--- src/rtl/random_generator_param.sv ---
// random_generator_param: parametrised Galois LFSR pseudo-random source with
// step enable, runtime reseeding and a ranged request/valid draw port.
//
// Optional feature macro: RNG_ZERO_GUARD_EN
//   defined   - a zero seed_in on seed_load is replaced by SEED and seed_reject
//               pulses, so the LFSR can never lock up at zero.
//   undefined - seed_in is loaded as-is (zero locks the LFSR); seed_reject = 0.
//
// Parameters:
//   WIDTH     - LFSR and result width (4..32)
//   TAPS      - Galois feedback mask; bit 0 ignored, MSB always rotates to bit 0
//   SEED      - reset value and zero-guard substitute (non-zero)
//   MAX_TRIES - draw evaluations before the halved fallback is returned (>= 1)
//
// Ports:
//   clk, rst_n     - rising-edge clock, asynchronous active-low reset
//   step_en        - advance the LFSR one step (when no draw uses it)
//   seed_load      - load seed_in into the LFSR (highest priority)
//   seed_in        - seed value
//   random_result  - current LFSR state
//   draw_req       - request a ranged draw, sampled only while not busy
//   draw_max       - inclusive upper bound, latched on acceptance
//   draw_busy      - draw in progress
//   draw_valid     - one-cycle pulse, draw_result updated
//   draw_result    - ranged result, held until the next draw completes
//   seed_reject    - one-cycle pulse, zero seed replaced by SEED

module random_generator_param #(
  parameter int unsigned       WIDTH     = 12,
  parameter logic [WIDTH-1:0]  TAPS      = WIDTH'(12'h092),
  parameter logic [WIDTH-1:0]  SEED      = WIDTH'(12'h689),
  parameter int unsigned       MAX_TRIES = 8
) (
  input  logic             clk,
  input  logic             rst_n,
  input  logic             step_en,
  input  logic             seed_load,
  input  logic [WIDTH-1:0] seed_in,
  output logic [WIDTH-1:0] random_result,
  input  logic             draw_req,
  input  logic [WIDTH-1:0] draw_max,
  output logic             draw_busy,
  output logic             draw_valid,
  output logic [WIDTH-1:0] draw_result,
  output logic             seed_reject
);

  localparam int unsigned      TRIES_W  = $clog2(MAX_TRIES) + 1;
  localparam logic [WIDTH-1:0] FB_MASK  = TAPS & ~WIDTH'(1);
  localparam logic [TRIES_W-1:0] LAST_TRY = TRIES_W'(MAX_TRIES - 1);

  typedef enum logic {
    ST_IDLE = 1'b0,
    ST_DRAW = 1'b1
  } state_t;

  state_t             state;
  logic [WIDTH-1:0]   max_q;
  logic [WIDTH-1:0]   mask_q;
  logic [TRIES_W-1:0] tries;

  logic [WIDTH-1:0]   lfsr_next_c;
  logic [WIDTH-1:0]   range_mask_c;
  logic [WIDTH-1:0]   cand_c;
  logic [WIDTH-1:0]   load_value_c;
  logic               accept_c;

  // One Galois step: rotate left, XOR taps in when the old MSB was set.
  assign lfsr_next_c = {random_result[WIDTH-2:0], random_result[WIDTH-1]}
                     ^ ({WIDTH{random_result[WIDTH-1]}} & FB_MASK);

  // Smear the highest set bit downwards: smallest 2^k-1 covering draw_max.
  always_comb begin
    range_mask_c = '0;
    for (int i = 0; i < int'(WIDTH); i++) begin
      range_mask_c = range_mask_c | (draw_max >> i);
    end
  end

  assign cand_c    = random_result & mask_q;
  assign accept_c  = (state == ST_IDLE) && draw_req;
  assign draw_busy = (state == ST_DRAW);

`ifdef RNG_ZERO_GUARD_EN
  logic seed_zero_c;

  assign seed_zero_c  = (seed_in == '0);
  assign load_value_c = seed_zero_c ? SEED : seed_in;

  // Flag a substituted zero seed in the cycle after the load.
  always_ff @(posedge clk or negedge rst_n) begin
    if (!rst_n) begin
      seed_reject <= 1'b0;
    end else begin
      seed_reject <= seed_load && seed_zero_c;
    end
  end
`else
  assign load_value_c = seed_in;
  assign seed_reject  = 1'b0;
`endif

  // LFSR: load beats draw stepping, which beats step_en.
  always_ff @(posedge clk or negedge rst_n) begin
    if (!rst_n) begin
      random_result <= SEED;
    end else if (seed_load) begin
      random_result <= load_value_c;
    end else if ((state == ST_DRAW) || accept_c || step_en) begin
      random_result <= lfsr_next_c;
    end
  end

  // Draw FSM: accept, then evaluate one masked candidate per edge.
  always_ff @(posedge clk or negedge rst_n) begin
    if (!rst_n) begin
      state       <= ST_IDLE;
      max_q       <= '0;
      mask_q      <= '0;
      tries       <= '0;
      draw_valid  <= 1'b0;
      draw_result <= '0;
    end else begin
      draw_valid <= 1'b0;
      case (state)
        ST_IDLE: begin
          if (draw_req) begin
            state  <= ST_DRAW;
            max_q  <= draw_max;
            mask_q <= range_mask_c;
            tries  <= '0;
          end
        end
        ST_DRAW: begin
          if (cand_c <= max_q) begin
            draw_result <= cand_c;
            draw_valid  <= 1'b1;
            state       <= ST_IDLE;
          end else if (tries == LAST_TRY) begin
            // cand < 2*(mask>>1)+2 <= 2*max+... so cand>>1 never exceeds max.
            draw_result <= cand_c >> 1;
            draw_valid  <= 1'b1;
            state       <= ST_IDLE;
          end else begin
            tries <= tries + TRIES_W'(1);
          end
        end
        default: state <= ST_IDLE;
      endcase
    end
  end

endmodule

--- config.mk ---
export PLATFORM = ihp-sg13g2
export DESIGN_NAME = random_generator_param
export DESIGN_NICKNAME = d
export VERILOG_FILES = /design/src/rtl/random_generator_param.sv
export SDC_FILE = /design/constraint.sdc
export NUM_CORES = 1
export LEC_CHECK = 0
export ABC_AREA = 1
export BUFFER_PORTS_ARGS = -buffer_cell sg13g2_buf_4
export CAP_MARGIN = 20
export CORE_UTILIZATION = 51
export DETAILED_ROUTE_END_ITERATION = 6
export PLACE_DENSITY = 0.89
export SYNTH_ARGS = -nofsm -noshare
export SYNTH_HDL_FRONTEND = slang
export SYNTH_SLANG_ARGS = --single-unit
--- constraint.sdc ---
create_clock -name clk -period 1.3 [get_ports clk]
set_input_delay 0.065 -clock clk [delete_from_list [all_inputs] [get_ports clk]]
set_output_delay 0.065 -clock clk [all_outputs]
set_load 0.01 [all_outputs]
After elaboration in Yosys (flattened, before gate mapping) --
Cells that the tools add are included.
Storage, ports and cells: flip-flop bits (word level) 54, bits of input ports 29, output and inout port bits 27, word-level logic and storage cells 50
Cells by class: add/sub/neg operators 1, magnitude comparators 1, equal/unequal tests 4, mux-type cells 15, bitwise logic cells 14, reductions and logical operators 8
Operators by type and width (number):
- $mux W12 | 4
- $and A12 B12 Y12 | 1
- $le A12 B12 Y1 | 1
- $mux W4 | 3
- $or A12 B1 Y12 | 1
- $or A12 B10 Y12 | 1
- $or A12 B11 Y12 | 1
- $or A12 B2 Y12 | 1
- $or A12 B3 Y12 | 1
- $or A12 B4 Y12 | 1
- $or A12 B5 Y12 | 1
- $or A12 B6 Y12 | 1
- $or A12 B7 Y12 | 1
- $or A12 B8 Y12 | 1
- $or A12 B9 Y12 | 1
- $xor A12 B8 Y12 | 1
- $pmux W4 S2 | 1
- $mux W1 | 6
- $ne A2 B2 Y1 const B | 3
- $add A4 B1 Y4 const B | 1
- $eq A4 B3 Y1 const B | 1
- $reduce_and A2 Y1 | 2
- $reduce_bool A2 Y1 | 2
- $reduce_and A3 Y1 | 1
- other kinds (4) | 5

Logic depth before layout (Yosys ltp) --
Gate-level depths: netlist of run 1.
word-level depth 11, gate-level depth with buffers 15, gate-level depth less buffers 14

Worst setup path before layout of run 1 --
OpenSTA, ideal clock, no wires.
kind reg2reg, start point register random_result[11], end point register draw_result[1], library setup time 118 ps, data arrival time 1105 ps, data required time 1182 ps, setup slack 77 ps, cell stages (with the launch flop) 15, buffers on the path 1, period minus slack after synthesis 1223 ps, path through dfrbpq_1 > inv_1 > nand2_1 > o21ai_1 > nor2_1 > nand2_1 > nor2_2 > nand2_2 > nand2_2 > nand3_1 > nand2_2 > inv_4 > buf_8 > nand2_2 > nand2_2
Between the ends: cells in the longest elaborated chain, start to end 4, elaborated cells between the ends (all ways) 5, those cells by class 1 x order compare; 1 x mux; 1 x bitwise; 2 x reduce/logical
RTL lines:
- start: declaration | line 39 | output logic [WIDTH-1:0] random_result,
- start signal: assignment | line 108 | random_result <= load_value_c;
- start signal: assignment | line 110 | random_result <= lfsr_next_c;
- $and A12 B12 Y12 * | line 80 | assign cand_c = random_result & mask_q;
- $le A12 B12 Y1 * | line 135 | if (cand_c <= max_q) begin
- $reduce_bool A2 Y1 (no line)
- $reduce_and A2 Y1 (no line)
- end signal: assignment | line 136 | draw_result <= cand_c;
- end signal: assignment | line 141 | draw_result <= cand_c >> 1;
- end: declaration | line 44 | output logic [WIDTH-1:0] draw_result,
Every way passes the cells marked *; elsewhere a longest branch is shown, timed or not. A chain may end at the register's enable or synchronous reset.

Worst setup path in the final report of run 1 --
start point register mask_q[10], end point register draw_result[3]
Between the ends: cells in the longest elaborated chain, start to end 4, elaborated cells between the ends (all ways) 5, those cells by class 1 x order compare; 1 x mux; 1 x bitwise; 2 x reduce/logical
RTL lines:
- start: declaration | line 59 | logic [WIDTH-1:0] mask_q;
- start signal: assignment | line 130 | mask_q <= range_mask_c;
- $and A12 B12 Y12 * | line 80
- $le A12 B12 Y1 * | line 135
- $reduce_bool A2 Y1 (no line)
- $reduce_and A2 Y1 (no line)
Marks and branches as above.

==> results.json, run 1 <==
{
  "tap_cells": 0,
  "cp_num_cells": 14,
  "clk_pin_slew_ps": 50,
  "slew_headroom_pct": 87.3,
  "wirelength_um": 10400,
  "cp_max_fo": 6,
  "layout_common_cells": "buf_4, nand2_1, nand2_2",
  "p_clk_share_pct": 9.9,
  "setup_viol": 1,
  "path_class": "reg2reg",
  "cts_max_path_buffers": 2,
  "initial_utilization_pct": 53.1,
  "p_int_mw": 4.23,
  "comb_power_share_pct": 37.7,
  "ff2ff_path_depth": 14,
  "multi_input_area_mm2": 0.00234,
  "antenna_found_initial": 0,
  "regArea_mm2": 0.00262,
  "worstPathArrival_ps": 1430,
  "metal2_length_um": 5370,
  "hp-class": "in2reg",
  "area_delta_synth_final_pct": 27.7,
  "final_common_cell": "buf_4",
  "grt_usage_pct": 7.73,
  "ys_ff_latch": 53,
  "syn_area_mm2": 0.00529,
  "outcome": "finished, violations left",
  "power_leakage_nw": 249,
  "timing.rr.end": "draw_result[3]",
  "cts_sinks": 53,
  "finClkSkew_ps": 4.56,
  "worstSetupStartpointType": "flip-flop",
  "hold_path_depth": 3,
  "wl_metal4_um": 613,
  "finalNetCount": 502,
  "vias_per_cell": 5.65,
  "finalCritPeriodShare_pct": 101,
  "finalHoldViolations": 0,
  "final_layout_size_suffix_gt1_share_pct": 33.3,
  "vias": 2677,
  "crit_path_end_kind": "flip-flop",
  "timing.fmax_ghz": 0.765,
  "fin_crit_ps": 1310,
  "netSwitchingFraction_pct": 29.7,
  "path_common_cell": "nand2_2",
  "stdcell_count": 474,
  "clockRootBuffer": "buf_4",
  "core_mm2": 0.00995,
  "required_ps": 1420,
  "ir_worst_vdd_mv": 15.8,
  "rows": 26,
  "place_ws_ps": -43.1,
  "grt_max_degree": 9,
  "slowest_stage": "dfrbpq_2",
  "grt_pass1_wl_um": 16600,
  "clk_latency_ps": 230,
  "routabilityCongestion": 0.519,
  "p_switching_mw": 1.79,
  "p_total_mw": 6.02,
  "io_buffers": 54,
  "rsz0062_at_grt": "yes",
  "wl_per_cell_um": 22.0,
  "io_pins": 56,
  "first_pass_iters": 4,
  "path_cells": "inv_4 > nor2_2 > buf_1 > a21oi_1 > nand2_1 > and2_1 > a21oi_2 > nand2_2 > nand3_1 > nand2_2 > inv_4 > buf_1 > nand2_2 > nand2_2",
  "crit_start": "mask_q[10]",
  "first_global_vias": 2726,
  "ys_types": 32,
  "cellPowerDensity_mw_per_mm2": 891,
  "slowest_delay_ps": 210,
  "crit_family": "simple AND/OR/NAND/NOR gates",
  "path_buf_inv": 4,
  "die_h_um": 137,
  "ys_seq_area_share_pct": 49.1,
  "seqPwrFrac_pct": 52.4,
  "slew_viol_final": 0,
  "yosysWarnings": 1,
  "fin_ws_ps": -6.81,
  "min_to": "max_q[3]",
  "dieArea_mm2": 0.0187,
  "synth.avg_cell_area_um2": 14.8,
  "placed_area_mm2": 0.00628,
  "r2r_slack_ps": -7,
  "dpl.hpwl_um": 8300,
  "route.metal3.wl_um": 4450,
  "drv_fanout": 0,
  "worst_pin_slew_ps": 319,
  "dp.cells": 441,
  "cts-buffers-inserted": 9,
  "min_from": "draw_max[3]",
  "maxCapViolations": 0,
  "dieWidth_um": 137,
  "cts_tree": "done",
  "synth_fp_nets": 386,
  "synthCells": 357,
  "rr_startpoint": "mask_q[10]",
  "ant_nets": 0,
  "antennaDiodeCount": 0,
  "final.fill_count": 491,
  "drc_errors": 0,
  "violations": "negative setup slack",
  "htree_levels": 3,
  "overflow": 0,
  "final_area_mm2": 0.00676,
  "first_iter_violations": 257
}
-- tightest hold or removal path, stage by stage --
cell and delay (ps):
buf_4 60, inv_1 50, o21ai_1 60
-- cells in the mapped netlist --
library cell  count  area (um^2)
nand2_1          73          530
dfrbpq_1         53         2600
inv_1            39          212
nand2_2          36          392
o21ai_1          24          218
nand3_1          23          209
nor2_1           23          167
a22oi_1          13          141
a21oi_1          12          109
buf_1             7         50.8
nor2_2            7         76.2
inv_2             5         36.3
nand2b_1          4         36.3
nor2b_1           4         36.3
xnor2_1           4         58.1
inv_4             3         32.7
mux2_1            3         54.4
nand3b_1          3         38.1
xor2_1            3         43.5
a221oi_1          2         29.0
buf_8             2         47.2
nand2b_2          2         29.0
nor3_1            2         18.1
nor3_2            2         32.7
and2_1            1         9.07
and3_1            1         12.7
buf_2             1         9.07
buf_4             1         14.5
nand4_1           1         10.9
nor4_1            1         10.9
nor4_2            1         21.8
tielo             1         7.26
-- flip-flops by register name (all words and copies together) (netlist names) --
signal         cells
draw_result       12
max_q             12
random_result     12
mask_q            11
tries              4
draw_busy          1
draw_valid         1
-- final cells by class --
type | instances | area share (%)
timing repair buffer | 116 | 20.0
clock inverter | 3 | 0.242
multi-input combinational | 245 | 34.6
sequential | 53 | 38.8
clock buffer | 9 | 1.93
inverter | 47 | 4.24
tie | 1 | 0.107
-- worst max path at each step --
stage	to	slack (ps)
after CTS	draw_result[8]	5
final	draw_result[3]	-7
after global placement	tries[3]	7
after global routing	draw_result[3]	-100
after floorplan	draw_result[1]	80
after detailed placement	tries[0]	-40
-- metrics by stage --
step	setup TNS [ps]	hold slack (ps)	util [%]
final	-6.81	27.7	67.9
after global routing	-1390	3.58	67.9
after CTS	0	14.5	65.9
after detailed placement	-198	216	63.1
after global placement	0	217	63.1
after floorplan	0	139	-
-- layer usage --
layer	share of wire [%]	track usage, %	vias to the layer above
Metal5	0	0	-
Metal4	5.9	0.123	0
Metal3	43	11.8	90
Metal2	51	20.0	1170
Metal1	-	-	1417
-- kinds of logic (layout without fill, tap and decap cells) --
kind of cell    after synthesis  after routing  share of synthesized area, %
buf+inv                      58            175                          7.62
xor+xnor                      7              7                          1.92
simple gates                184            184                          30.8
flops                        53             53                          49.1
compound gates               51             51                          9.39
other cells                   1              1                         0.137
mux                           3              3                          1.03
-- power groups by stage --
| stage | Clock, mW | Sequential, mW | Combinational [mW] |
|---|---|---|---|
| final | 0.594 | 3.15 | 2.27 |
| after global routing | 0.672 | 3.20 | 2.52 |
| after CTS | 0.612 | 3.12 | 2.12 |
| after detailed placement | 0 | 3.15 | 2.05 |
| after global placement | 0 | 3.13 | 1.98 |
| after floorplan | 0 | 3.14 | 1.32 |
-- repair_timing --
item                                    in CTS  in global routing
setup buffers                                3                 13
pin swaps                                    2                 15
hold buffers                                 5                  1
endpoints found under the setup margin      16                 18
resized for setup                            7                 29
endpoints found under the hold margin        5                  1
gates cloned                                 0                  0
Note: power is estimated with default switching activity, not from simulation.
==> run 2: changes to the inputs <==
--- a/config.mk
+++ b/config.mk
@@ -5,7 +5,6 @@
 export SDC_FILE = /design/constraint.sdc
 export NUM_CORES = 1
 export LEC_CHECK = 0
-export ABC_AREA = 1
 export BUFFER_PORTS_ARGS = -buffer_cell sg13g2_buf_4
 export CAP_MARGIN = 20
 export CORE_UTILIZATION = 51
==> run 2 against run 1 <==
  * Clock skew is 4.9 ps higher
  * Highest routed layer unchanged
  * Critical path type unchanged
  * Core utilization rose by 1.9 points
  * Critical path depth fell by 5
  * Die area increased by 2.5%
  * Routed wire length up 18%
  * The run still ends with negative setup slack unresolved
  * Design area up 8.8%
==> results.json, run 2 <==
{
  "outcome": "finished, violations left",
  "violations": "negative setup slack",
  "cts_max_path_buffers": 2,
  "fin_crit_ps": 1410,
  "vias": 3024,
  "synth.top_cell.area_share_pct": 47.5,
  "vias_per_cell": 6.00,
  "clockRootBuffer": "buf_4",
  "synth_fp_nets": 366,
  "first_iter_violations": 220,
  "power_leakage_nw": 256,
  "cts_tree": "done",
  "finClkSkew_ps": 9.41,
  "path_buf_inv": 2,
  "io_pins": 56,
  "path_common_cell": "nand3b_1",
  "finalCritPeriodShare_pct": 109,
  "drv_fanout": 0,
  "wl_metal4_um": 470,
  "finalSetupTns_ps": -1300,
  "ys_ff_latch": 53,
  "synth.avg_cell_area_um2": 16.2,
  "cp_max_fo": 7,
  "slowest_delay_ps": 220,
  "ys_seq_area_share_pct": 47.5,
  "ant_nets": 0,
  "timing.fmax_ghz": 0.709,
  "finalNetCount": 532,
  "dieWidth_um": 139,
  "cellPowerDensity_mw_per_mm2": 859,
  "slew_headroom_pct": 82.9,
  "layout_common_cells": "buf_1, buf_4, dfrbpq_1",
  "maxCapViolations": 0,
  "final_util_pct": 69.8,
  "ir_worst_vdd_mv": 7.91,
  "die_h_um": 139,
  "ys_types": 32,
  "overflow": 0,
  "routabilityCongestion": 0.539,
  "area_delta_synth_final_pct": 34.5,
  "io_buffers": 54,
  "core_mm2": 0.0105,
  "final_layout_size_suffix_gt1_share_pct": 19.6,
  "antenna_found_initial": 0,
  "path_cells": "nand3b_1 > o21ai_1 > a22oi_1 > or3_1 > a21o_2 > buf_8 > buf_1 > nand4_1 > nand3b_1",
  "largestRegisters": "draw_result x12, max_q x12, random_result x12",
  "clk_latency_ps": 240,
  "wirelength_um": 12300,
  "route.metal3.wl_um": 5150,
  "wl_per_cell_um": 24.3,
  "required_ps": 1420,
  "yosysTopAreaCell": "dfrbpq_1",
  "finalHoldViolations": 0,
  "antennaDiodeCount": 0,
  "grt_pass1_wl_um": 18900,
  "metal2_length_um": 6640,
  "worst_pin_slew_ps": 430,
  "rsz0062_at_grt": "yes",
  "slowest_stage": "a21o_2",
  "initial_utilization_pct": 51.9,
  "cts-buffers-inserted": 9,
  "grt_max_degree": 9,
  "first_global_vias": 2881,
  "final_common_cell": "buf_1",
  "dpl.hpwl_um": 9360,
  "setup_viol": 17,
  "crit_family": "compound AO/OA/AOI/OAI gates",
  "dieArea_mm2": 0.0192,
  "worstPathArrival_ps": 1530,
  "synthCells": 337,
  "final.fill_count": 482,
  "drc_errors": 0,
  "cts_sinks": 53,
  "clk_pin_slew_ps": 50,
  "yosysWarnings": 1,
  "fin_ws_ps": -111,
  "syn_area_mm2": 0.00546,
  "tap_cells": 0,
  "rows": 27,
  "htree_levels": 3,
  "worstSetupStartpointType": "flip-flop",
  "hp-class": "in2reg",
  "grt_usage_pct": 8.61,
  "crit_path_end_kind": "flip-flop",
  "path_class": "reg2reg",
  "synth_common_cells": "dfrbpq_1, nand2_1, a21oi_1, nor2_1, inv_1",
  "synthFlopType": "dfrbpq_1",
  "first_pass_iters": 4,
  "yosysMostFrequentCell": "dfrbpq_1",
  "synthTopCellsByArea": "dfrbpq_1, mux2_1, nand2_1",
  "slew_viol_final": 0
}
-- run 2: cell types whose count changed in the layout (fill, tap and decap cells not counted), sizes merged, moves of 15 or more --
cell,change
buf,+47
inv,-28
nand2,-68
mux2,+15
-- run 2: where the power goes --
part	switching [mW]	total [mW]	internal, mW
sequential	0.276	3.25	2.98
clock	0.353	0.615	0.262
combinational	1.17	2.44	1.27
-- run 2: cells by family (layout without fill, tap and decap cells) --
| group | Yosys count | count (layout) | share of synthesized area [%] |
|---|---|---|---|
| multiplexers | 18 | 18 | 5.98 |
| AND/OR/NAND/NOR | 149 | 149 | 25.1 |
| flip-flops | 53 | 53 | 47.5 |
| buffers and inverters | 40 | 207 | 6.04 |
| other | 1 | 1 | 0.133 |
| XOR/XNOR | 12 | 12 | 3.19 |
| AO/OA/AOI/OAI | 64 | 64 | 12.1 |
-- run 2: timing repair --
item                       4_1_cts  5_1_grt
hold endpoints to repair         8       12
resized for setup               11       14
pin swaps                       10       18
setup endpoints to repair       18       19
hold buffers                     9       10
setup buffers                    5        8
-- run 2: final cells by class --
class,count,area [um^2],area share (%)
clock buffer,9,131,1.78
timing repair buffer,176,1930,26.3
clock inverter,3,16.3,0.222
inverter,19,103,1.41
multi-input combinational,243,2550,34.8
tie,1,7.26,0.0987
sequential,53,2610,35.4
-- run 2: routing by layer --
| metal | vias to the layer above | share of wire [%] | track usage (%) |
|---|---|---|---|
| Metal5 | - | 0 | 0 |
| Metal4 | 0 | 3.8 | 0.243 |
| Metal3 | 75 | 42 | 12.5 |
| Metal2 | 1388 | 54 | 23.0 |
| Metal1 | 1561 | - | - |
-- run 2: metrics by stage --
| step | setup slack (ps) | hold WS [ps] | power (mW) | cell area (um^2) | instances |
|---|---|---|---|---|---|
| after floorplan | 18.7 | 137 | 4.53 | 5460 | 337 |
| after global placement | -37.8 | 213 | 5.38 | 6700 | 460 |
| after detailed placement | -154 | 216 | 5.50 | 6700 | 460 |
| after CTS | -63.3 | 1.29 | 6.19 | 7080 | 486 |
| after global routing | -169 | -1.39 | 6.68 | 7350 | 504 |
| final | -111 | 26.7 | 6.31 | 7350 | 504 |
-- run 2: path summary, 6_finish.rpt --
| kind | from | to | slack, ps | depth (start not counted) |
|---|---|---|---|---|
| max in group asynchronous | rst_n | tries[1] | 820 | 3 |
| max reg2reg | mask_q[4] | draw_result[8] | -110 | 9 |
| min in group asynchronous | rst_n | mask_q[0] | 160 | 2 |
| max | mask_q[4] | draw_result[8] | -110 | 9 |
| min reg2reg | tries[3] | tries[3] | 320 | 2 |
| min | seed_in[1] | random_result[1] | 30 | 2 |
==> run 3: changes to the inputs <==
--- a/config.mk
+++ b/config.mk
@@ -5,7 +5,7 @@
 export SDC_FILE = /design/constraint.sdc
 export NUM_CORES = 1
 export LEC_CHECK = 0
-export BUFFER_PORTS_ARGS = -buffer_cell sg13g2_buf_4
+export BUFFER_PORTS_ARGS = -buffer_cell sg13g2_buf_2
 export CAP_MARGIN = 20
 export CORE_UTILIZATION = 51
 export DETAILED_ROUTE_END_ITERATION = 6
==> run 3 against run 2 <==
  * The run still ends with negative setup slack unresolved
  * First-iteration DRC count up 49%
  * Sequential cell count unchanged
  * Fmax up 2.2%
  * Design area down 7.2%
  * Routed wire length down 1.2%
==> results.json, run 3 (synthesis gave the netlist of run 2 again) <==
{
  "outcome": "finished, violations left",
  "violations": "negative setup slack",
  "overflow": 0,
  "power_leakage_nw": 279,
  "ff2ff_path_depth": 8,
  "worstPathArrival_ps": 1500,
  "path_buf_inv": 1,
  "io_buffers": 54,
  "vias_per_cell": 6.29,
  "layout_common_cells": "buf_1, buf_2, dfrbpq_1",
  "cts-buffers-inserted": 9,
  "drc_errors": 0,
  "grt_usage_pct": 8.68,
  "place_ws_ps": -92.3,
  "final_util_pct": 64.7,
  "comb_power_share_pct": 36.6,
  "io_pins": 56,
  "tap_cells": 0,
  "clk_latency_ps": 240,
  "min_to": "tries[1]",
  "rr_startpoint": "max_q[4]",
  "rsz0062_at_grt": "yes",
  "fin_crit_ps": 1380,
  "routabilityCongestion": 0.540,
  "finalHoldViolations": 0,
  "crit_path_end_kind": "flip-flop",
  "first_pass_iters": 4,
  "cts_tree": "done",
  "final_area_mm2": 0.00682,
  "netSwitchingFraction_pct": 29.0,
  "min_from": "draw_req",
  "worst_pin_slew_ps": 437,
  "p_int_mw": 4.34,
  "final_common_cell": "buf_1",
  "wl_per_cell_um": 25.1,
  "seqPwrFrac_pct": 53.2,
  "fin_ws_ps": -80.3,
  "cellPowerDensity_mw_per_mm2": 897,
  "first_iter_violations": 327,
  "p_switching_mw": 1.77,
  "htree_levels": 3,
  "slowest_stage": "a21o_2",
  "grt_pass1_wl_um": 18800,
  "dieWidth_um": 139,
  "area_delta_synth_final_pct": 24.8,
  "slew_headroom_pct": 82.6,
  "p_clk_share_pct": 10.2,
  "crit_family": "compound AO/OA/AOI/OAI gates",
  "vias": 3030,
  "finalNetCount": 510,
  "cp_max_fo": 8,
  "initial_utilization_pct": 51.9,
  "grt_max_degree": 9,
  "finClkSkew_ps": 7.13,
  "dpl.hpwl_um": 9340,
  "die_h_um": 139,
  "drv_fanout": 0,
  "dieArea_mm2": 0.0192,
  "required_ps": 1420,
  "timing.fmax_ghz": 0.724,
  "ant_nets": 0,
  "rows": 27,
  "path_class": "reg2reg",
  "worstSetupStartpointType": "flip-flop",
  "clk_pin_slew_ps": 50,
  "p_total_mw": 6.11,
  "timing.rr.end": "draw_result[1]",
  "path_cells": "nand3b_1 > o21ai_1 > a22oi_1 > or3_1 > a21o_2 > buf_8 > a22oi_1 > nand3b_1",
  "setup_viol": 17,
  "cts_max_path_buffers": 2,
  "hold_path_depth": 2,
  "slew_viol_final": 0,
  "whs_ps": 14.1,
  "final_layout_size_suffix_gt1_share_pct": 19.7,
  "cts_sinks": 53,
  "placed_area_mm2": 0.00636,
  "antennaDiodeCount": 0,
  "core_mm2": 0.0105,
  "ir_worst_vdd_mv": 9.98,
  "maxCapViolations": 0,
  "slowest_delay_ps": 250,
  "antenna_found_initial": 0,
  "largestRegisters": "draw_result x12, max_q x12, random_result x12",
  "first_global_vias": 2858,
  "hp-class": "in2reg",
  "wirelength_um": 12100,
  "finalCritPeriodShare_pct": 106,
  "clockRootBuffer": "buf_4",
  "r2r_slack_ps": -80
}
run 3: layer usage:
| metal | routed length [um] | GRT usage (%) | up-vias |
|---|---|---|---|
| Metal3 | 4880 | 12.1 | 168 |
| Metal2 | 6220 | 23.7 | 1352 |
| Metal5 | 8 | 0 | - |
| Metal1 | - | - | 1508 |
| Metal4 | 1010 | 0.486 | 2 |
run 3: worst max path at each step:
| stage | start | endpoint | cells after the start |
|---|---|---|---|
| after floorplan | random_result[5] | tries[2] | 8 |
| after global placement | random_result[5] | draw_result[7] | 8 |
| after detailed placement | mask_q[4] | draw_result[1] | 8 |
| after CTS | random_result[4] | draw_result[1] | 8 |
| after global routing | mask_q[7] | draw_result[1] | 9 |
| final | max_q[4] | draw_result[1] | 8 |
run 3: layout make-up:
class,count,area (um^2)
fill,514,3710
sequential,53,2610
multi-input combinational,243,2550
timing repair buffer,154,1400
clock buffer,9,131
inverter,19,103
clock inverter,3,16.3
tie,1,7.26
run 3: power groups by stage:
| stage | logic, mW | clock network, mW | registers (mW) |
|---|---|---|---|
| final | 2.24 | 0.621 | 3.25 |
| after global routing | 2.47 | 0.696 | 3.30 |
| after CTS | 2.18 | 0.636 | 3.25 |
| after detailed placement | 2.08 | 0 | 3.27 |
| after global placement | 1.99 | 0 | 3.23 |
| after floorplan | 1.26 | 0 | 3.27 |
run 3: timing repair:
action	in CTS	in global routing
gates resized for setup	17	7
hold buffers	8	1
setup endpoints to repair	17	18
setup buffers	4	4
endpoints found under the hold margin	8	1
pin swaps	21	15
run 3: stage by stage:
step / cells / TNS, ps
floorplan: 337 / 0
global placement: 453 / -416
detailed placement: 453 / -958
CTS: 477 / -516
global route: 482 / -2170
finish: 482 / -875
run 3: worst register-to-register path, delay by kind of cell, from the launching register on:
| kind | cells | stage delay [ps] |
|---|---|---|
| AOI/OAI and AO/OA | 4 | 580 |
| DFF | 1 | 180 |
| buffers and inverters | 1 | 120 |
| and+or+nand+nor | 3 | 390 |
